This design was run with a modified .lib file in place of the original IHP SG13G2 PDK's. Gate delays, capacitances and power were changed (see the excerpt below), so these are not the results of the original IHP SG13G2. The PDK's .lef, .gds and wire RC files are unchanged.

$ cat config.mk
export PLATFORM = ihp-sg13g2
export DESIGN_NAME = minmax_stretch_ctrl
export DESIGN_NICKNAME = d
export VERILOG_FILES = /design/src/rtl/minmax_stretch_ctrl.sv
export SDC_FILE = /design/constraint.sdc
export NUM_CORES = 1
export LEC_CHECK = 0
export BUFFER_PORTS_ARGS = -buffer_cell sg13g2_buf_1
export CORE_ASPECT_RATIO = 1.25
export CORE_MARGIN = 20
export CORE_UTILIZATION = 50
export CTS_BUF_LIST = sg13g2_buf_8
export DETAILED_ROUTE_END_ITERATION = 10
export GPL_TIMING_DRIVEN = 1
export LIB_FILES = /design/modified/sg13g2_stdcell_typ_1p20V_25C.lib
export PLACE_DENSITY = 0.7
export SYNTH_ARGS = -nofsm -noshare
export SYNTH_HDL_FRONTEND = slang
export SYNTH_SLANG_ARGS = --single-unit
$ cat constraint.sdc
create_clock -name clk -period 3.2 [get_ports clk]
set_input_delay 0.8 -clock clk [delete_from_list [all_inputs] [get_ports clk]]
set_output_delay 0.8 -clock clk [all_outputs]
set_load 0.03 [all_outputs]
$ cat src/rtl/minmax_stretch_ctrl.sv
// Per-frame min/max statistics plus bit-serial gain divider for the contrast-stretch stage.
// Optional temporal smoothing of min/max is enabled with `define MINMAX_IIR_EN.
module minmax_stretch_ctrl #(
  parameter int DATA_WIDTH = 13,
  parameter int GAIN_FRAC  = 16,
  parameter int GAIN_WIDTH = 24,
  parameter int IIR_SHIFT  = 2
) (
  input  logic                  clk,
  input  logic                  rst_n,
  input  logic                  en,
  input  logic                  fval_in,
  input  logic                  lval_in,
  input  logic [DATA_WIDTH-1:0] data,
  output logic [DATA_WIDTH-1:0] min_val,
  output logic [DATA_WIDTH-1:0] max_val,
  output logic [GAIN_WIDTH-1:0] gain,
  output logic                  cfg_valid,
  output logic                  busy,
  output logic                  overrun
);

  localparam int QB = 8 + GAIN_FRAC;
  localparam int CW = $clog2(QB);

  localparam logic [1:0] IDLE    = 2'd0;
  localparam logic [1:0] LOAD    = 2'd1;
  localparam logic [1:0] DIVIDE  = 2'd2;
  localparam logic [1:0] PUBLISH = 2'd3;

  localparam logic [QB-1:0] DIVIDEND = {8'd255, {GAIN_FRAC{1'b0}}};

  logic [1:0]            state;
  logic                  fval_d;
  logic [DATA_WIDTH-1:0] acc_min;
  logic [DATA_WIDTH-1:0] acc_max;
  logic                  acc_hit;
  logic [DATA_WIDTH-1:0] wmin;
  logic [DATA_WIDTH-1:0] wmax;
  logic [DATA_WIDTH-1:0] span;
  logic [DATA_WIDTH:0]   rem;
  logic [QB-1:0]         dvd;
  logic [QB-1:0]         quo;
  logic [CW-1:0]         cnt;

  logic                  frame_end;
  logic [DATA_WIDTH-1:0] ld_min;
  logic [DATA_WIDTH-1:0] ld_max;
  logic [DATA_WIDTH-1:0] pub_min;
  logic [DATA_WIDTH-1:0] pub_max;
  logic [DATA_WIDTH-1:0] span_raw;
  logic [DATA_WIDTH-1:0] span_ld;
  logic [DATA_WIDTH:0]   trial;
  logic                  ge;

  assign frame_end = !fval_in && fval_d;
  assign busy      = (state != IDLE);

  // Statistics run continuously; a frame start with lval high counts as the first sample.
  always_ff @(posedge clk) begin
    if (!rst_n) begin
      fval_d  <= 1'b0;
      acc_min <= '1;
      acc_max <= '0;
      acc_hit <= 1'b0;
    end else begin
      fval_d <= fval_in;
      if (fval_in && !fval_d) begin
        if (lval_in) begin
          acc_min <= data;
          acc_max <= data;
          acc_hit <= 1'b1;
        end else begin
          acc_min <= '1;
          acc_max <= '0;
          acc_hit <= 1'b0;
        end
      end else if (fval_in && lval_in) begin
        if (data < acc_min) acc_min <= data;
        if (data > acc_max) acc_max <= data;
        acc_hit <= 1'b1;
      end
    end
  end

`ifdef MINMAX_IIR_EN
  logic [DATA_WIDTH-1:0]        fmin;
  logic [DATA_WIDTH-1:0]        fmax;
  logic                         iir_first;
  logic signed [DATA_WIDTH:0]   dmin;
  logic signed [DATA_WIDTH:0]   dmax;
  logic signed [DATA_WIDTH:0]   dmin_sh;
  logic signed [DATA_WIDTH:0]   dmax_sh;

  // The step lies between the old filter value and the snapshot, so truncating it is exact.
  always_comb begin
    dmin    = $signed({1'b0, wmin}) - $signed({1'b0, fmin});
    dmax    = $signed({1'b0, wmax}) - $signed({1'b0, fmax});
    dmin_sh = dmin >>> IIR_SHIFT;
    dmax_sh = dmax >>> IIR_SHIFT;
    if (iir_first) begin
      ld_min = wmin;
      ld_max = wmax;
    end else begin
      ld_min = fmin + dmin_sh[DATA_WIDTH-1:0];
      ld_max = fmax + dmax_sh[DATA_WIDTH-1:0];
    end
  end

  always_ff @(posedge clk) begin
    if (!rst_n) begin
      fmin      <= '0;
      fmax      <= '0;
      iir_first <= 1'b1;
    end else if (state == LOAD) begin
      fmin      <= ld_min;
      fmax      <= ld_max;
      iir_first <= 1'b0;
    end
  end

  assign pub_min = fmin;
  assign pub_max = fmax;
`else
  assign ld_min  = wmin;
  assign ld_max  = wmax;
  assign pub_min = wmin;
  assign pub_max = wmax;
`endif

  assign span_raw = ld_max - ld_min;
  assign span_ld  = (span_raw == '0) ? {{(DATA_WIDTH-1){1'b0}}, 1'b1} : span_raw;
  assign trial    = {rem[DATA_WIDTH-1:0], dvd[QB-1]};
  assign ge       = (trial >= {1'b0, span});

  // Restoring divider: one quotient bit per DIVIDE cycle, outputs only move in PUBLISH.
  always_ff @(posedge clk) begin
    if (!rst_n) begin
      state     <= IDLE;
      wmin      <= '0;
      wmax      <= '0;
      span      <= '0;
      rem       <= '0;
      dvd       <= '0;
      quo       <= '0;
      cnt       <= '0;
      min_val   <= '0;
      max_val   <= '1;
      gain      <= '0;
      cfg_valid <= 1'b0;
      overrun   <= 1'b0;
    end else begin
      cfg_valid <= 1'b0;
      if (frame_end && state != IDLE) overrun <= 1'b1;
      case (state)
        IDLE: begin
          if (frame_end && en && acc_hit) begin
            wmin  <= acc_min;
            wmax  <= acc_max;
            state <= LOAD;
          end
        end
        LOAD: begin
          span  <= span_ld;
          rem   <= '0;
          dvd   <= DIVIDEND;
          quo   <= '0;
          cnt   <= CW'(QB - 1);
          state <= DIVIDE;
        end
        DIVIDE: begin
          rem <= ge ? (trial - {1'b0, span}) : trial;
          quo <= {quo[QB-2:0], ge};
          dvd <= {dvd[QB-2:0], 1'b0};
          cnt <= cnt - 1'b1;
          if (cnt == '0) state <= PUBLISH;
        end
        PUBLISH: begin
          min_val   <= pub_min;
          max_val   <= pub_max;
          gain      <= quo;
          cfg_valid <= 1'b1;
          state     <= IDLE;
        end
        default: state <= IDLE;
      endcase
    end
  end

endmodule
$ cat ihp-sg13g2_excerpts/config.mk
# Some lines of ihp-sg13g2/config.mk
# A value set with ?= is a default, which the design's own settings replace.
export DONT_USE_CELLS += \
sg13g2_lgcp_1 \
sg13g2_sighold \
sg13g2_slgcp_1 \
sg13g2_dfrbp_2
export IO_PLACER_V ?= Metal2
export IO_PLACER_H ?= Metal3
export MIN_ROUTING_LAYER    ?= Metal2
export MAX_ROUTING_LAYER    ?= Metal5
$ cat ihp-sg13g2_excerpts/tech.lef
# Some lines of ihp-sg13g2/lef/sg13g2_tech.lef
LAYER Metal1
  TYPE ROUTING ;
  DIRECTION HORIZONTAL ;
  PITCH 0.42 ;
  WIDTH 0.16 ;
END Metal1
LAYER Metal2
  TYPE ROUTING ;
  DIRECTION VERTICAL ;
  PITCH 0.48 ;
  WIDTH 0.20 ;
END Metal2
LAYER Metal3
  TYPE ROUTING ;
  DIRECTION HORIZONTAL ;
  PITCH 0.42 ;
  WIDTH 0.20 ;
END Metal3
LAYER Metal4
  TYPE ROUTING ;
  DIRECTION VERTICAL ;
  PITCH 0.48 ;
  WIDTH 0.20 ;
END Metal4
LAYER Metal5
  TYPE ROUTING ;
  DIRECTION HORIZONTAL ;
  PITCH 0.42 ;
  WIDTH 0.20 ;
END Metal5
# Some lines of ihp-sg13g2/lef/sg13g2_stdcell.lef
SITE CoreSite
  CLASS CORE ;
  SIZE 0.48 BY 3.78 ;
END CoreSite
$ cat ihp-sg13g2_excerpts/setRC.tcl
# Some lines of ihp-sg13g2/setRC.tcl
# kohm/um and pF/um, for estimates until the routed wires are extracted.
set_layer_rc -layer Metal2 -resistance 2.53519E-03 -capacitance 1.69121E-04
set_layer_rc -layer Metal3 -resistance 1.54329E-03 -capacitance 1.82832E-04
set_layer_rc -layer Metal4 -resistance 6.31424E-04 -capacitance 1.66454E-04
set_layer_rc -layer Metal5 -resistance 6.84051E-04 -capacitance 8.57431E-05
set_wire_rc -signal -resistance 2.07259E-03 -capacitance 1.73072E-04
set_wire_rc -clock -resistance 2.48603E-03 -capacitance 1.44812E-04
$ cat ihp-sg13g2_excerpts/modified/cells.lib
/* modified .lib (not the original values) */
/* Excerpt of the modified library that the flow read. It holds, for a selection of cell families,
   the type with the most instances after synthesis of the first run. Some cells of the worst setup
   path after layout of the first run are included. Some of that path's arcs have their delay table,
   with only the index points near the path's slews and loads. Where several tables fit an arc's
   edges, the slowest sets its delay; tables that set no delay on this path are left out. Further
   tables are examples, with their first few index points only. Everything else is left out. */
/* /design/modified/sg13g2_stdcell_typ_1p20V_25C.lib (modified) */
library (sg13g2_stdcell_typ_1p20V_25C) {
  delay_model : table_lookup;
  capacitive_load_unit (1,pf);
  leakage_power_unit : "1pW";
  time_unit : "1ns";
  voltage_unit : "1V";
  input_threshold_pct_fall : 50;
  input_threshold_pct_rise : 50;
  nom_voltage : 1.2;
  output_threshold_pct_fall : 50;
  output_threshold_pct_rise : 50;
  slew_lower_threshold_pct_fall : 20;
  slew_lower_threshold_pct_rise : 20;
  slew_upper_threshold_pct_fall : 80;
  slew_upper_threshold_pct_rise : 80;
  power_lut_template (POWER_7x7ds1) {
    variable_1 : input_transition_time;
    variable_2 : total_output_net_capacitance;
  }
  lu_table_template (TIMING_DELAY_7x7ds1) {
    variable_1 : input_net_transition;
    variable_2 : total_output_net_capacitance;
  }
  power_lut_template (passive_POWER_7x1ds1) {
    variable_1 : input_transition_time;
  }
  cell (sg13g2_a21oi_1) {
    area : 9.072;
    cell_leakage_power : 85.8578;
    pin (Y) {
      direction : "output";
      function : "!((A1*A2)+B1)";
      max_capacitance : 0.3;
      timing () {
        related_pin : "A1";
        timing_sense : negative_unate;
        timing_type : combinational;
        cell_rise (TIMING_DELAY_7x7ds1) {
          index_1 ("0.0186, 0.0966, 0.174");
          index_2 ("0.001, 0.0234");
          values ( \
            "0.0394046, 0.150111", \
            "0.0610242, 0.177376", \
            "0.0728587, 0.2003" \
          );
        }
      }
      internal_power () {
        related_pin : "B1";
        rise_power (POWER_7x7ds1) {
          index_1 ("0.0186, 0.0966, 0.174");
          index_2 ("0.001, 0.0234, 0.039");
          values ( \
            "0.00196225, 0.00235377, 0.00231765", \
            "0.00191024, 0.00213601, 0.00217803", \
            "0.00204499, 0.00206903, 0.00212109" \
          );
        }
      }
    }
    pin (A1) {
      direction : "input";
      capacitance : 0.00397837;
    }
    pin (A2) {
      direction : "input";
      capacitance : 0.00402533;
    }
    pin (B1) {
      direction : "input";
      capacitance : 0.00379934;
    }
  }
  cell (sg13g2_and2_1) {
    area : 9.072;
    cell_leakage_power : 92.1987;
    pin (X) {
      direction : "output";
      function : "(A*B)";
      max_capacitance : 0.3;
      timing () {
        related_pin : "A";
        timing_sense : positive_unate;
        timing_type : combinational;
        cell_rise (TIMING_DELAY_7x7ds1) {
          index_1 ("0.0186, 0.0966, 0.174");
          index_2 ("0.001, 0.0234, 0.039");
          values ( \
            "0.0656345, 0.133731, 0.176997", \
            "0.0975023, 0.166563, 0.209753", \
            "0.118415, 0.188293, 0.231708" \
          );
        }
      }
    }
    pin (A) {
      direction : "input";
      capacitance : 0.00348331;
    }
    pin (B) {
      direction : "input";
      capacitance : 0.00347448;
    }
  }
  cell (sg13g2_buf_1) {
    area : 7.2576;
    cell_leakage_power : 86.0473;
    pin (X) {
      direction : "output";
      function : "A";
      max_capacitance : 0.3;
      timing () {
        related_pin : "A";
        timing_sense : positive_unate;
        timing_type : combinational;
        cell_rise (TIMING_DELAY_7x7ds1) {
          index_1 ("0.3294, 0.6408, 1.263");
          index_2 ("0.001, 0.0234, 0.039");
          values ( \
            "0.175439, 0.267569, 0.324966", \
            "0.227114, 0.328691, 0.385594", \
            "0.296685, 0.416027, 0.472828" \
          );
        }
      }
    }
    pin (A) {
      direction : "input";
      capacitance : 0.00233129;
    }
  }
  cell (sg13g2_dfrbpq_1) {
    area : 48.9888;
    cell_leakage_power : 408.413;
    pin (Q) {
      direction : "output";
      function : "IQ";
      max_capacitance : 0.3;
      timing () {
        related_pin : "CLK";
        timing_sense : non_unate;
        timing_type : rising_edge;
        cell_rise (TIMING_DELAY_7x7ds1) {
          index_1 ("0.0186, 0.0966");
          index_2 ("0.0234, 0.039");
          values ( \
            "0.285807, 0.341685", \
            "0.335016, 0.391043" \
          );
        }
      }
    }
    pin (CLK) {
      direction : "input";
      capacitance : 0.00285277;
      internal_power () {
        rise_power (passive_POWER_7x1ds1) {
          index_1 ("0.0186, 0.0966, 0.174");
          values ( \
            "0.0148027, 0.0142851, 0.0143204" \
          );
        }
      }
    }
    pin (D) {
      direction : "input";
      capacitance : 0.00146221;
    }
    pin (RESET_B) {
      direction : "input";
      capacitance : 0.00523926;
    }
    ff (IQ,IQN) {
      clear : "RESET_B'";
      clocked_on : "CLK";
      next_state : "D";
    }
  }
  cell (sg13g2_inv_1) {
    area : 5.4432;
    cell_leakage_power : 64.2633;
    pin (Y) {
      direction : "output";
      function : "!(A)";
      max_capacitance : 0.3;
      timing () {
        related_pin : "A";
        timing_sense : negative_unate;
        timing_type : combinational;
        cell_rise (TIMING_DELAY_7x7ds1) {
          index_1 ("0.0186, 0.0966");
          index_2 ("0.001, 0.0234, 0.039");
          values ( \
            "0.0271454, 0.112064, 0.169141", \
            "0.0525801, 0.16814, 0.227491" \
          );
        }
      }
    }
    pin (A) {
      direction : "input";
      capacitance : 0.00326889;
    }
  }
  cell (sg13g2_mux2_1) {
    area : 18.144;
    cell_leakage_power : 236.485;
    pin (X) {
      direction : "output";
      function : "(!S*A0)+(S*A1)";
      max_capacitance : 0.3;
      timing () {
        related_pin : "A0";
        timing_sense : positive_unate;
        timing_type : combinational;
        cell_rise (TIMING_DELAY_7x7ds1) {
          index_1 ("0.0186, 0.0966, 0.174");
          index_2 ("0.001, 0.0234, 0.039");
          values ( \
            "0.0614324, 0.116346, 0.150862", \
            "0.0890472, 0.144219, 0.178811", \
            "0.107839, 0.163705, 0.198408" \
          );
        }
      }
    }
    pin (A0) {
      direction : "input";
      capacitance : 0.00358691;
    }
    pin (A1) {
      direction : "input";
      capacitance : 0.00372115;
    }
    pin (S) {
      direction : "input";
      capacitance : 0.0065149;
    }
  }
  cell (sg13g2_nand2_1) {
    area : 7.2576;
    cell_leakage_power : 47.9349;
    pin (Y) {
      direction : "output";
      function : "!(A*B)";
      max_capacitance : 0.3;
      internal_power () {
        related_pin : "B";
        rise_power (POWER_7x7ds1) {
          index_1 ("0.0186, 0.0966, 0.174");
          index_2 ("0.001, 0.0234");
          values ( \
            "0.00264705, 0.00284726", \
            "0.00244003, 0.00266253", \
            "0.00259791, 0.00257885" \
          );
        }
      }
    }
    pin (A) {
      direction : "input";
      capacitance : 0.00300137;
    }
    pin (B) {
      direction : "input";
      capacitance : 0.00309724;
    }
  }
  cell (sg13g2_nand3_1) {
    area : 9.072;
    pin (Y) {
      direction : "output";
      function : "!(A*B*C)";
      max_capacitance : 0.3;
      timing () {
        related_pin : "B";
        timing_sense : negative_unate;
        timing_type : combinational;
        cell_fall (TIMING_DELAY_7x7ds1) {
          index_1 ("0.0186, 0.0966, 0.174");
          index_2 ("0.001, 0.0234");
          values ( \
            "0.0730413, 0.258441", \
            "0.108642, 0.305599", \
            "0.132119, 0.348817" \
          );
        }
      }
    }
    pin (A) {
      direction : "input";
      capacitance : 0.00299496;
    }
    pin (B) {
      direction : "input";
      capacitance : 0.00312987;
    }
    pin (C) {
      direction : "input";
      capacitance : 0.00309834;
    }
  }
  cell (sg13g2_nor2b_1) {
    area : 9.072;
    cell_leakage_power : 76.8522;
    pin (Y) {
      direction : "output";
      function : "!(A+!B_N)";
      max_capacitance : 0.3;
      timing () {
        related_pin : "A";
        timing_sense : negative_unate;
        timing_type : combinational;
        cell_fall (TIMING_DELAY_7x7ds1) {
          index_1 ("0.0966, 0.174, 0.3294, 0.6408");
          index_2 ("0.001, 0.0234");
          values ( \
            "0.0383405, 0.106611", \
            "0.0484884, 0.137194", \
            "0.0611958, 0.182939", \
            "0.077625, 0.249878" \
          );
        }
      }
    }
    pin (A) {
      direction : "input";
      capacitance : 0.00324506;
    }
    pin (B_N) {
      direction : "input";
      capacitance : 0.00251518;
    }
  }
  cell (sg13g2_o21ai_1) {
    area : 9.072;
    cell_leakage_power : 132.972;
    pin (Y) {
      direction : "output";
      function : "!((A1+A2)*B1)";
      max_capacitance : 0.3;
      timing () {
        related_pin : "A2";
        timing_sense : negative_unate;
        timing_type : combinational;
        cell_fall (TIMING_DELAY_7x7ds1) {
          index_1 ("0.174, 0.3294, 0.6408, 1.263");
          index_2 ("0.001, 0.0234");
          values ( \
            "0.0782822, 0.205558", \
            "0.0939139, 0.253977", \
            "0.110141, 0.327008", \
            "0.124159, 0.428971" \
          );
        }
      }
    }
    pin (A1) {
      direction : "input";
      capacitance : 0.00384357;
    }
    pin (A2) {
      direction : "input";
      capacitance : 0.00380828;
    }
    pin (B1) {
      direction : "input";
      capacitance : 0.00365898;
    }
  }
  cell (sg13g2_or2_1) {
    area : 9.072;
    cell_leakage_power : 95.3628;
    pin (X) {
      direction : "output";
      function : "(A+B)";
      max_capacitance : 0.3;
      timing () {
        related_pin : "A";
        timing_sense : positive_unate;
        timing_type : combinational;
        cell_rise (TIMING_DELAY_7x7ds1) {
          index_1 ("0.0186, 0.0966, 0.174");
          index_2 ("0.001, 0.0234, 0.039");
          values ( \
            "0.0620034, 0.134575, 0.182351", \
            "0.102883, 0.176031, 0.223865", \
            "0.129247, 0.20335, 0.25114" \
          );
        }
      }
    }
    pin (A) {
      direction : "input";
      capacitance : 0.00325875;
    }
    pin (B) {
      direction : "input";
      capacitance : 0.0030322;
    }
  }
  cell (sg13g2_tiehi) {
    area : 7.2576;
    cell_leakage_power : 35.4203;
    pin (L_HI) {
      direction : "output";
      function : "1";
    }
  }
  cell (sg13g2_xnor2_1) {
    area : 14.5152;
    cell_leakage_power : 103.227;
    pin (Y) {
      direction : "output";
      function : "!(A^B)";
      max_capacitance : 0.3;
    }
    pin (A) {
      direction : "input";
      capacitance : 0.00787051;
    }
    pin (B) {
      direction : "input";
      capacitance : 0.00712363;
    }
  }
  cell (sg13g2_xor2_1) {
    area : 14.5152;
    pin (X) {
      direction : "output";
      function : "(A^B)";
      max_capacitance : 0.3;
      timing () {
        related_pin : "B";
        timing_sense : positive_unate;
        timing_type : combinational;
        when : "!A";
        cell_fall (TIMING_DELAY_7x7ds1) {
          index_1 ("0.0966, 0.174");
          index_2 ("0.001, 0.0234, 0.039");
          values ( \
            "0.0852553, 0.132646, 0.15962", \
            "0.101409, 0.149992, 0.177289" \
          );
        }
      }
    }
    pin (A) {
      direction : "input";
      capacitance : 0.00804338;
    }
    pin (B) {
      direction : "input";
      capacitance : 0.00718985;
    }
  }
}
(results with the modified .lib)
# == Use of the excerpt's cells after synthesis of the first run ==
# synth_cell_usage
lib_cell,count,total_area_um2
nand2_1,192,1393.5
dfrbpq_1,171,8377.1
a21oi_1,152,1378.9
o21ai_1,122,1106.8
buf_1,81,587.9
nor2b_1,64,580.6
nand3_1,46,417.3
inv_1,37,201.4
xnor2_1,30,435.5
mux2_1,28,508.0
or2_1,21,190.5
xor2_1,19,275.8
and2_1,15,136.1
tiehi,1,7.3
types not in the excerpt (23),231,2394.7
total,1210,17991.3

# == Worst setup path after layout of the first run, arc by arc ==
# With extracted wires. A load is pins plus wire; the timer also models wire resistance, so a delay can differ from the table's value at that load.
# layout_launch
kind,flip-flop to flip-flop
launch_clk_at_ns,0.4213
# layout_arcs
lib_cell,pins,edges,wire_delay_in_ns,input_transition_ns,fanout,load_pF,cell_delay_ns,out_arrival_ns
dfrbpq_1,CLK->Q,rise->rise,0.0000,0.0369,5,0.0381,0.3495,0.7708
nor2b_1,A->Y,rise->fall,0.0010,0.2058,2,0.0091,0.0854,0.8573
o21ai_1,A2->Y,fall->rise,0.0001,0.0601,2,0.0136,0.1711,1.0285
o21ai_1,A1->Y,rise->fall,0.0001,0.1719,3,0.0132,0.1584,1.1870
o21ai_1,A1->Y,fall->rise,0.0001,0.1114,6,0.0325,0.3366,1.5238
o21ai_1,A2->Y,rise->fall,0.0006,0.3562,3,0.0121,0.1773,1.7018
nand4_1,B->Y,fall->rise,0.0001,0.1262,1,0.0043,0.1077,1.8096
nand3_1,B->Y,rise->fall,0.0000,0.0774,2,0.0116,0.1921,2.0016
o21ai_1,B1->Y,fall->rise,0.0002,0.1661,7,0.0393,0.2470,2.2489
buf_1,A->X,rise->rise,0.0012,0.4230,4,0.0182,0.2637,2.5138
nand3_1,B->Y,rise->fall,0.0002,0.1164,1,0.0078,0.1760,2.6900
xor2_1,B->X,fall->fall,0.0000,0.1451,1,0.0049,0.1036,2.7937
o21ai_1,A2->Y,fall->rise,0.0000,0.0538,1,0.0021,0.0830,2.8767
# layout_path_end
t_arrival_ns,2.8767
required_ns,3.4587
path_slack_ns,0.5820

(results with the modified .lib)
==> run summary, run 1 <==
status -> complete, but fails checks
failing checks -> max-fanout violations
DRC -> 0
simple-gate area share of the yosys netlist -> 24.0%
grt peak-use layer -> Metal2
Clk Latency, worst-skew pair -> 0.43 ns
most frequent cell on the critical path -> o21ai_1
most frequent cells in the layout -> 192 x nand2_1, 171 x dfrbpq_1, 171 x tiehi
CTS max path bufs -> 3
global-route wire length before repair -> 52500 um
# Taps -> 0
Setup CP Type -> register to register
post-CTS setup buffer count -> 0
worst hold slack -> 0.364 ns
Core Box Area -> 35200 sq um
Initial Utilization -> 51.1%
# nets final -> 1506
Max Fclk -> 382 MHz
synth unique cells -> 37
Placed Area -> 19500 sq um
power density cells -> 312 nW/um^2
min Tclk post-route -> 2.62 ns
clk slew on worst S/H paths -> 0.04 ns
Global Route Metal2 Usage -> 23.2%
Vias/cell -> 5.72
critical path depth -> 12
Setup crit start kind -> register
mux cell area share after synthesis -> 2.93%
Max stage delay on crit path -> 0.35 ns
Starting DRT DRC Count -> 465
post-synthesis sequential area ratio -> 46.6%
Setup TNS -> 0 ns
Total GRT Usage -> 8.25%
setup skew after layout -> 0.0131 ns
Metal3 wire len -> 12000 um
CTS H-Tree Depth -> 5
Final Max Tran Viols -> 0
Hold Path Depth -> 2
fin cells -> 1497
Compound-Gate Fraction of Synth Area -> 16.0%
max-fanout violation count -> 1
Num Clock Sinks -> 171
P&R area growth vs syn -> 14.9%
CTS tree -> done
crit path cell chain -> nor2b_1, o21ai_1, o21ai_1, o21ai_1, o21ai_1, nand4_1, nand3_1, o21ai_1, buf_1, nand3_1, xor2_1, o21ai_1
VDD IR-drop max -> 5970 uV
Metal3 Usage GRT -> 11.0%
Seq pwr share -> 60.4%
grt Metal4 use -> 0.166%
Switching Fraction -> 12.9%
Internal Power -> 0.00562 W
cell row count -> 55
Metal2 wire length -> 19200 um
syn_area_per_cell -> 14.9 sq um
Inst Count DP -> 1437
RSZ-0062 raised after global routing -> false
commonest non-fill, non-tap cell in the layout -> nand2_1
routability cong. -> 0.506
CTS resizes -> 0
Hold/Removal Path Class -> register to register
vias in the first global route -> 8363
DPL Wire Length -> 25600 um
Routed WL per cell -> 21.6 um
Post-Synthesis Cells -> 1210
XOR/XNOR Fraction of Synth Area -> 3.95%
Seq cells post-synth -> 171
CP Buf/Inv Count -> 1
ys flop type -> dfrbpq_1
Netlist Area Pre-Place -> 18000 sq um
DRT Pass-1 Iters -> 4
delay-heaviest family, CP -> compound AO/OA/AOI/OAI gates
vias -> 8562
initial antenna violation count -> 0
TritonCTS Buffers -> 49
largest net degree at the start of global routing -> 17
Die X -> 210 um
Worst path slowest cell -> dfrbpq_1
clock share of power -> 35.4%
Critical Path End Type -> register
Psw -> 0.000830 W
max cap viols -> 0
CP Max Fanout -> 7
Die ar. -> 52900 sq um
root buf cell -> buf_8
Static Leakage -> 643 nW
antenna viol nets, final -> 0
fill count -> 1961
design area -> 20700 sq um
I/O pins -> 71
synth warn -> 1
final setup fails -> 0
grt total ovfl -> 0
Ant. Diodes -> 0
worst slew pin tran -> 0.599 ns
hold_buf cts -> 0
largest family of logic cells by synthesized area -> simple AND/OR/NAND/NOR gates
final wirelength -> 32400 um
crit share post-route -> 81.8%
Die Height -> 252 um
worst path arrival time -> 2.88 ns
Max-slew headroom -> 76.1%
final hold violations -> 0
port bufs -> 70
R2R cell count -> 12
Metal4 WL -> 1290 um
share of cells above drive strength 1 -> 4.21%
Req. time, crit path -> 3.46 ns
FF-to-FF setup slack -> 0.58 ns
Combinational Power Share -> 4.2%
synth_stat cells, types with 3 or more instances:
master	instances	area [sq um]
o21ai_1	122	1110
xnor2_1	30	435
nor3_1	26	236
nand3b_1	5	63.5
buf_2	10	90.7
a21oi_1	152	1380
xor2_1	19	276
inv_1	37	201
dfrbpq_1	171	8380
nand2_1	192	1390
nor2_1	62	450
and3_1	5	63.5
a22oi_1	8	86.8
buf_8	9	212
nor4_1	7	76.2
buf_1	81	588
and2_1	15	136
nor2b_1	64	581
or2_1	21	191
nand3_1	46	417
mux2_1	28	508
nand4_1	8	87.1
a21o_1	10	127
a221oi_1	11	160
nand2b_2	3	43.5
nand2b_1	55	499
buf_4	3	43.5
per-stage QoR:
stage	setup WS [ns]	utilization [%]	total power (W)
2_1_floorplan	0.629	-	0.00415
6_report	0.582	58.7	0.00645
4_1_cts	0.591	58.7	0.00647
3_3_place_gp	0.346	55.2	0.00420
3_5_place_dp	0.289	55.2	0.00421
5_1_grt	0.320	58.7	0.00660
layout make-up:
cell class	instances	area (sq um)	share of cell area (%)
sequential	171	8380	40.5
clock buffer	49	1160	5.59
multi-input combinational	897	8430	40.8
tie	171	1240	6.00
clock inverter	11	59.9	0.290
inverter	37	201	0.974
timing repair buffer	161	1210	5.84
layer usage:
metal	part of all wire [%]	up-vias
Metal1	-	4570
Metal4	4.0	2
Metal2	59	3816
Metal3	37	174
Metal5	0.015	-
registers in the layout (all words and copies together), names as in the netlist:
register,count
cfg_valid,1
fval_d,1
span,13
rem,13
acc_hit,1
acc_min,13
overrun,1
ld_max,13
state,2
quo,24
ld_min,13
gain,24
acc_max,13
dvd,8
min_val,13
cnt,5
max_val,13
worst paths after layout:
path | startpoint | to
setup / recovery | dvd[23]$_SDFFE_PN0P_ | rem[7]$_SDFFE_PN0P_
setup reg to reg | dvd[23]$_SDFFE_PN0P_ | rem[7]$_SDFFE_PN0P_
hold / removal | overrun$_SDFFE_PN0P_ | overrun$_SDFFE_PN0P_
hold reg to reg | overrun$_SDFFE_PN0P_ | overrun$_SDFFE_PN0P_
cell families (layout without fill, tap and decap cells):
family	Yosys count	after routing
AOI/OAI and AO/OA	304	304
xor gates and xnor gates	49	49
buffers and inverters	141	258
DFF	171	171
muxes	29	29
other	1	171
and+or+nand+nor	515	515
power by group through the flow:
stage	clock (W)	combinational [W]	sequential [W]
floorplan	0	0.000222	0.00393
global placement	0	0.000263	0.00394
detailed placement	0	0.000266	0.00394
CTS	0.00231	0.000266	0.00390
global route	0.00241	0.000300	0.00390
finish	0.00228	0.000271	0.00390
tightest hold or removal path: stages (launching register included):
cell and delay (ns):
dfrbpq_1 0.24, a21oi_1 0.05, nor2_1 0.03
Power figures use the tool's default switching activity.
==> run 2, diff against run 1 <==
--- a/config.mk
+++ b/config.mk
@@ -5,6 +5,7 @@
 export SDC_FILE = /design/constraint.sdc
 export NUM_CORES = 1
 export LEC_CHECK = 0
+export ABC_AREA = 1
 export BUFFER_PORTS_ARGS = -buffer_cell sg13g2_buf_1
 export CORE_ASPECT_RATIO = 1.25
 export CORE_MARGIN = 20
@@ -13,7 +14,7 @@
 export DETAILED_ROUTE_END_ITERATION = 10
 export GPL_TIMING_DRIVEN = 1
 export LIB_FILES = /design/modified/sg13g2_stdcell_typ_1p20V_25C.lib
-export PLACE_DENSITY = 0.7
+export PLACE_DENSITY = 0.73
 export SYNTH_ARGS = -nofsm -noshare
 export SYNTH_HDL_FRONTEND = slang
 export SYNTH_SLANG_ARGS = --single-unit
==> constraint.sdc (replaced) <==
create_clock -name clk -period 2.4 [get_ports clk]
set_input_delay 0.6 -clock clk [delete_from_list [all_inputs] [get_ports clk]]
set_output_delay 0.6 -clock clk [all_outputs]
set_load 0.03 [all_outputs]
(results with the modified .lib)
==> run 2 against run 1 <==
  * The flow still finishes with violations (max-fanout violations)
  * Non-clock buffer count shrank 3
  * Clock-buffer cell count is the same
  * Combinational power grew 44%
  * Critical path depth grew 9
  * Global-route usage shrank 0.17 points
  * Core utilization grew 3.4 points
  * Clock power grew 33%
  * Sequential share of layout area grew 3.7 points
==> run summary, run 2 <==
status -> complete, but fails checks (unchanged)
failing checks -> max-fanout violations (unchanged)
synth unique cells -> 30 (was 37)
Hold/Removal Path Class -> input port to register (was register to register)
Max stage delay on crit path -> 0.32 ns (was 0.35 ns)
P&R area growth vs syn -> 19.9% (was 14.9%)
DRC -> 0 (unchanged)
post-synth top area cell -> dfrbpq_1 (unchanged)
clock share of power -> 35.2% (was 35.4%)
Die ar. -> 47500 sq um (was 52900 sq um)
CTS tree -> done (unchanged)
VDD IR-drop max -> 6110 uV (was 5970 uV)
Setup CP Type -> register to register (unchanged)
# nets final -> 1394 (was 1506)
FF-to-FF setup slack -> 0.31 ns (was 0.58 ns)
R2R cell count -> 21 (was 12)
grt total ovfl -> 0 (unchanged)
crit path cell chain -> inv_4, nand2_2, a21oi_2, nor2_2, nor2_2, nor2_2, nor2_2, nor2_2, nor3_2, nor3_1, nor2_2, nor2b_1, nor2b_2, nor2b_2, nor2_2, nor2b_2, nor2_2, buf_1, a21oi_1, a22oi_1, nor2_1 (was nor2b_1, o21ai_1, o21ai_1, o21ai_1, o21ai_1, nand4_1, nand3_1, o21ai_1, buf_1, nand3_1, xor2_1, o21ai_1)
post-synthesis sequential area ratio -> 53.0% (was 46.6%)
Initial Utilization -> 51.7% (was 51.1%)
routability cong. -> 0.500 (was 0.506)
commonest non-fill, non-tap cell in the layout -> nor2_1 (was nand2_1)
synth warn -> 1 (unchanged)
Core Box Area -> 30500 sq um (was 35200 sq um)
# Taps -> 0 (unchanged)
share of cells above drive strength 1 -> 7.58% (was 4.21%)
initial antenna violation count -> 0 (unchanged)
syn_area_per_cell -> 15.0 sq um (was 14.9 sq um)
final hold violations -> 0 (unchanged)
worst slew pin tran -> 0.296 ns (was 0.599 ns)
root buf cell -> buf_8 (unchanged)
Req. time, crit path -> 2.67 ns (was 3.46 ns)
Post-synth top cells -> 278 x nor2_1, 171 x dfrbpq_1, 116 x inv_1 (was 192 x nand2_1, 171 x dfrbpq_1, 152 x a21oi_1)
power density cells -> 456 nW/um^2 (was 312 nW/um^2)
Internal Power -> 0.00749 W (was 0.00562 W)
CP Buf/Inv Count -> 2 (was 1)
vias -> 7443 (was 8562)
clk slew on worst S/H paths -> 0.04 ns (about the same)
Die Height -> 239 um (was 252 um)
Synth area leaders -> dfrbpq_1 53%, nor2_1 13%, nor3_1 6.5% (was dfrbpq_1 47%, nand2_1 7.7%, a21oi_1 7.7%)
Ant. Diodes -> 0 (unchanged)
Vias/cell -> 5.37 (was 5.72)
RR Startpoint -> dvd[23]$_SDFFE_PN0P_ (unchanged)
CP Max Fanout -> 8 (was 7)
cell row count -> 51 (was 55)
Critical Path End Type -> register (unchanged)
most frequent cell on the critical path -> nor2_2 (was o21ai_1)
post-synth top area share -> 53.0% (was 46.6%)
TritonCTS Buffers -> 49 (unchanged)
most frequent cells in the layout -> 278 x nor2_1, 171 x dfrbpq_1, 171 x tiehi (was 192 x nand2_1, 171 x dfrbpq_1, 171 x tiehi)
Hold Path Depth -> 2 (unchanged)
Routed WL per cell -> 20.6 um (was 21.6 um)
Switching Fraction -> 13.4% (was 12.9%)
Seq pwr share -> 60.3% (was 60.4%)
max-fanout violation count -> 1 (unchanged)
CTS resizes -> 0 (unchanged)
largest registers -> gain: 24 flops, quo: 24 flops (unchanged)
Worst path slowest cell -> buf_1 (was dfrbpq_1)
final wirelength -> 28500 um (was 32400 um)
min Tclk post-route -> 2.09 ns (was 2.62 ns)
I/O pins -> 71 (unchanged)
hold_buf cts -> 0 (unchanged)
RSZ-0062 raised after global routing -> false (unchanged)
vias in the first global route -> 7267 (was 8363)
post-CTS setup buffer count -> 0 (unchanged)
max cap viols -> 0 (unchanged)
port bufs -> 70 (unchanged)
Seq cells post-synth -> 171 (unchanged)
final setup fails -> 0 (unchanged)
global-route wire length before repair -> 45500 um (was 52500 um)
Static Leakage -> 519 nW (was 643 nW)
Starting DRT DRC Count -> 447 (was 465)
most numerous cell in the Yosys netlist -> nor2_1 (was nand2_1)
Psw -> 0.00115 W (was 0.000830 W)
DRT Pass-1 Iters -> 5 (was 4)
CTS max path bufs -> 3 (unchanged)
delay-heaviest family, CP -> simple AND/OR/NAND/NOR gates (was compound AO/OA/AOI/OAI gates)
Setup crit start kind -> register (unchanged)
crit share post-route -> 87.1% (was 81.8%)
worst path arrival time -> 2.36 ns (was 2.88 ns)
Clk Latency, worst-skew pair -> 0.43 ns (about the same)
DPL Wire Length -> 22400 um (was 25600 um)
worst flop-to-flop path endpoint -> rem[3]$_SDFFE_PN0P_ (was rem[7]$_SDFFE_PN0P_)
largest net degree at the start of global routing -> 17 (unchanged)
Final Max Tran Viols -> 0 (unchanged)
Total GRT Usage -> 8.08% (was 8.25%)
Placement Setup Slack -> 0.0919 ns (was 0.289 ns)
Die X -> 199 um (was 210 um)
ys flop type -> dfrbpq_1 (unchanged)
setup ws final -> 0.309 ns (was 0.582 ns)
Max Fclk -> 478 MHz (was 382 MHz)
Worst Hold End -> span[0]$_SDFFE_PN0P_ (was overrun$_SDFFE_PN0P_)
CTS H-Tree Depth -> 5 (unchanged)
setup skew after layout -> 0.00738 ns (was 0.0131 ns)
Netlist Area Pre-Place -> 15800 sq um (was 18000 sq um)
Setup TNS -> 0 ns (unchanged)
antenna viol nets, final -> 0 (unchanged)
Combinational Power Share -> 4.5% (was 4.2%)
Max-slew headroom -> 88.2% (was 76.1%)
worst hold start -> rst_n (was overrun$_SDFFE_PN0P_)
Post-Synthesis Cells -> 1054 (was 1210)
Num Clock Sinks -> 171 (unchanged)
==> run 2: per-stage QoR <==
| step | instance area (sq um) | hold slack, ns | instances | power [W] | utilization, % |
|---|---|---|---|---|---|
| global route | 18900 | 0.330 | 1385 | 0.00884 | 62.0 |
| detailed placement | 17700 | 0.354 | 1325 | 0.00565 | 58.1 |
| finish | 18900 | 0.353 | 1385 | 0.00864 | 62.0 |
| global placement | 17700 | 0.352 | 1325 | 0.00565 | 58.1 |
| CTS | 18900 | 0.332 | 1385 | 0.00866 | 62.0 |
| floorplan | 17000 | 0.338 | 1224 | 0.00557 | - |
==> run 2: worst reg2reg max path: stages (launching register included) <==
cell	delay, ns
dfrbpq_1	0.28
inv_4	0.06
nand2_2	0.10
a21oi_2	0.09
nor2_2	0.04
nor2_2	0.06
nor2_2	0.04
nor2_2	0.06
nor2_2	0.05
nor3_2	0.09
nor3_1	0.06
nor2_2	0.07
nor2b_1	0.05
nor2b_2	0.08
nor2b_2	0.05
nor2_2	0.05
nor2b_2	0.04
nor2_2	0.10
buf_1	0.32
a21oi_1	0.11
a22oi_1	0.08
nor2_1	0.04
==> run 2: area by class of cell <==
type | instances | area [sq um]
Fill cell | 1665 | 11600
Clock inverter | 11 | 59.9
Multi-Input combinational cell | 697 | 6220
Inverter | 128 | 726
Sequential cell | 171 | 8380
Timing Repair Buffer | 158 | 1170
Clock buffer | 49 | 1160
Tie cell | 171 | 1240
==> run 2: power by group through the flow <==
stage,Sequential [W],Clock [W],Combinational (W)
detailed placement,0.00527,0,0.000383
floorplan,0.00526,0,0.000313
global placement,0.00527,0,0.000377
CTS,0.00521,0.00307,0.000385
finish,0.00521,0.00304,0.000390
global route,0.00521,0.00319,0.000437
==> run 2: how the worst max path moves through the flow <==
stage,start,end,slack (ns),cells after the start
5_1_grt,dvd[23]$_SDFFE_PN0P_,rem[4]$_SDFFE_PN0P_,0.06,21
4_1_cts,dvd[23]$_SDFFE_PN0P_,rem[4]$_SDFFE_PN0P_,0.29,21
3_5_place_dp,data[0],acc_min[10]$_SDFFE_PN1P_,0.09,21
6_report,dvd[23]$_SDFFE_PN0P_,rem[3]$_SDFFE_PN0P_,0.31,21
2_1_floorplan,data[0],acc_max[8]$_SDFFE_PN0P_,0.47,20
3_3_place_gp,data[3],acc_min[3]$_SDFFE_PN1P_,0.13,21
==> run 2: kinds of logic (layout without fill, tap and decap cells) <==
kind of cell,Yosys count,count (layout),share of synthesized area [%]
compound gates,163,163,10.4
xor+xnor,30,30,2.76
buf+inv,185,346,7.60
flops,171,171,53.0
other cells,1,171,0.0459
simple gates,504,504,26.2
==> run 2: per-layer routing <==
metal / global-route usage (%) / wire length [um] / vias up
Metal2: 22.2 / 16400 / 3211
Metal4: 0.0644 / 1060 / 5
Metal1: - / - / 4049
Metal3: 11.2 / 11000 / 178
Metal5: 0 / 32 / -
==> run 3, diff against run 2 <==
--- a/config.mk
+++ b/config.mk
@@ -15,6 +15,7 @@
 export GPL_TIMING_DRIVEN = 1
 export LIB_FILES = /design/modified/sg13g2_stdcell_typ_1p20V_25C.lib
 export PLACE_DENSITY = 0.73
+export RECOVER_POWER = 50
 export SYNTH_ARGS = -nofsm -noshare
 export SYNTH_HDL_FRONTEND = slang
 export SYNTH_SLANG_ARGS = --single-unit
(results with the modified .lib)
==> run 3 against run 2 <==
  * The flow still finishes with violations (max-fanout violations)
  * Sequential share of layout area barely moved
  * Total power barely moved
  * Global-route usage unchanged
  * Cell count unchanged
  * Largest power group unchanged
  * Clock power hardly changed
==> run summary, run 3 (same netlist as run 2, synthesis figures left out) <==
antenna viol nets, final -> 0 (unchanged)
initial antenna violation count -> 0 (unchanged)
most frequent cells in the layout -> 278 x nor2_1, 171 x dfrbpq_1, 171 x tiehi (unchanged)
clock share of power -> 35.2% (about the same)
Seq pwr share -> 60.3% (about the same)
I/O pins -> 71 (unchanged)
largest registers -> gain: 24 flops, quo: 24 flops (unchanged)
R2R cell count -> 21 (unchanged)
Max Fclk -> 477 MHz (was 478 MHz)
design area -> 18900 sq um (about the same)
DRT Pass-1 Iters -> 5 (unchanged)
Req. time, crit path -> 2.67 ns (about the same)
Routed WL per cell -> 20.5 um (was 20.6 um)
CTS H-Tree Depth -> 5 (unchanged)
RR Startpoint -> dvd[23]$_SDFFE_PN0P_ (unchanged)
Max-slew headroom -> 88.0% (was 88.2%)
CTS resizes -> 0 (unchanged)
Max stage delay on crit path -> 0.32 ns (about the same)
Clk Latency, worst-skew pair -> 0.42 ns (was 0.43 ns)
# nets final -> 1394 (unchanged)
routability cong. -> 0.500 (unchanged)
Die ar. -> 47500 sq um (unchanged)
post-CTS setup buffer count -> 0 (unchanged)
hold_buf cts -> 0 (unchanged)
worst flop-to-flop path endpoint -> rem[3]$_SDFFE_PN0P_ (unchanged)
vias in the first global route -> 7267 (unchanged)
Vias/cell -> 5.34 (was 5.37)
worst hold start -> rst_n (unchanged)
failing checks -> max-fanout violations (unchanged)
Hold/Removal Path Class -> input port to register (unchanged)
P&R area growth vs syn -> 19.8% (was 19.9%)
Psw -> 0.00115 W (about the same)
Worst path slowest cell -> buf_1 (unchanged)
final hold violations -> 0 (unchanged)
status -> complete, but fails checks (unchanged)
max cap viols -> 0 (unchanged)
Die Height -> 239 um (unchanged)
TritonCTS Buffers -> 49 (unchanged)
Ant. Diodes -> 0 (unchanged)
global-route wire length before repair -> 45500 um (unchanged)
cell row count -> 51 (unchanged)
Setup TNS -> 0 ns (unchanged)
Static Leakage -> 519 nW (about the same)
Starting DRT DRC Count -> 427 (was 447)
Hold Path Depth -> 2 (unchanged)
worst hold slack -> 0.355 ns (was 0.353 ns)
Worst Hold End -> span[0]$_SDFFE_PN0P_ (unchanged)
Setup crit start kind -> register (unchanged)
power density cells -> 456 nW/um^2 (about the same)
CP Max Fanout -> 8 (unchanged)
setup skew after layout -> 0.00742 ns (was 0.00738 ns)
Initial Utilization -> 51.7% (unchanged)
root buf cell -> buf_8 (unchanged)
crit share post-route -> 87.4% (was 87.1%)
crit path cell chain -> inv_4, nand2_2, a21oi_2, nor2_2, nor2_2, nor2_2, nor2_2, nor2_2, nor3_2, nor3_1, nor2_2, nor2b_1, nor2b_2, nor2b_2, nor2_2, nor2b_2, nor2_2, buf_1, a21oi_1, a22oi_1, nor2_1 (unchanged)
largest net degree at the start of global routing -> 17 (unchanged)
most frequent cell on the critical path -> nor2_2 (unchanged)
Num Clock Sinks -> 171 (unchanged)
Placed Area -> 17700 sq um (unchanged)
worst slew pin tran -> 0.300 ns (was 0.296 ns)
Combinational Power Share -> 4.5% (about the same)
CTS tree -> done (unchanged)
Internal Power -> 0.00749 W (about the same)
final wirelength -> 28400 um (was 28500 um)
FF-to-FF setup slack -> 0.30 ns (was 0.31 ns)
Final Core Density -> 62.0% (about the same)
DPL Wire Length -> 22400 um (unchanged)
min Tclk post-route -> 2.10 ns (was 2.09 ns)
Setup CP Type -> register to register (unchanged)
worst path arrival time -> 2.37 ns (was 2.36 ns)
max-fanout violation count -> 1 (unchanged)
DRC -> 0 (unchanged)
Total GRT Usage -> 8.08% (unchanged)
Final Max Tran Viols -> 0 (unchanged)
Core Box Area -> 30500 sq um (unchanged)
CTS max path bufs -> 3 (unchanged)
RSZ-0062 raised after global routing -> false (unchanged)
port bufs -> 70 (unchanged)
Critical Path End Type -> register (unchanged)
Die X -> 199 um (unchanged)
final setup fails -> 0 (unchanged)
clk slew on worst S/H paths -> 0.04 ns (about the same)
vias -> 7395 (was 7443)
share of cells above drive strength 1 -> 7.15% (was 7.58%)
grt total ovfl -> 0 (unchanged)
commonest non-fill, non-tap cell in the layout -> nor2_1 (unchanged)
VDD IR-drop max -> 6220 uV (was 6110 uV)
# Taps -> 0 (unchanged)
Switching Fraction -> 13.3% (was 13.4%)
run 3: worst max-delay path by stage:
| stage | start | to | slack, ns | cells past startpoint |
|---|---|---|---|---|
| after floorplan | data[0] | acc_max[8]$_SDFFE_PN0P_ | 0.47 | 20 |
| after global placement | data[3] | acc_min[3]$_SDFFE_PN1P_ | 0.13 | 21 |
| after detailed placement | data[0] | acc_min[10]$_SDFFE_PN1P_ | 0.09 | 21 |
| after CTS | dvd[23]$_SDFFE_PN0P_ | rem[4]$_SDFFE_PN0P_ | 0.29 | 21 |
| after global routing | dvd[23]$_SDFFE_PN0P_ | rem[4]$_SDFFE_PN0P_ | 0.06 | 21 |
| final | dvd[23]$_SDFFE_PN0P_ | rem[3]$_SDFFE_PN0P_ | 0.30 | 21 |
run 3: through the flow:
stage / instances / setup WS [ns] / total power [W]
global placement: 1325 / 0.128 / 0.00565
detailed placement: 1325 / 0.0919 / 0.00565
CTS: 1385 / 0.295 / 0.00866
floorplan: 1224 / 0.468 / 0.00557
global route: 1385 / 0.0636 / 0.00883
finish: 1385 / 0.302 / 0.00864
run 3: final cells by class:
type                            instances  area (sq um)
Clock buffer                           49          1160
Clock inverter                         11          59.9
Fill cell                            1667         11600
Inverter                              128           726
Multi-Input combinational cell        697          6210
Sequential cell                       171          8380
Tie cell                              171          1240
Timing Repair Buffer                  158          1160
run 3: power groups by stage:
stage | logic [W] | clock network [W] | registers (W)
2_1_floorplan | 0.000313 | 0 | 0.00526
3_3_place_gp | 0.000377 | 0 | 0.00527
3_5_place_dp | 0.000383 | 0 | 0.00527
4_1_cts | 0.000385 | 0.00307 | 0.00521
5_1_grt | 0.000436 | 0.00319 | 0.00521
6_report | 0.000389 | 0.00304 | 0.00521
run 3: critical path: cells and delay by family (launching register included):
| family | cells | cell delay [ns] |
|---|---|---|
| AO/OA/AOI/OAI | 3 | 0.28 |
| buffers and inverters | 2 | 0.38 |
| flip-flops | 1 | 0.28 |
| AND/OR/NAND/NOR | 16 | 0.99 |
run 3: per-layer routing:
metal	wire [um]	global-route usage, %	share of wire, %	vias up
Metal5	48	0	0.17	-
Metal4	831	0.0644	2.9	7
Metal3	10900	11.2	38	156
Metal2	16600	22.2	58	3184
Metal1	-	-	-	4048
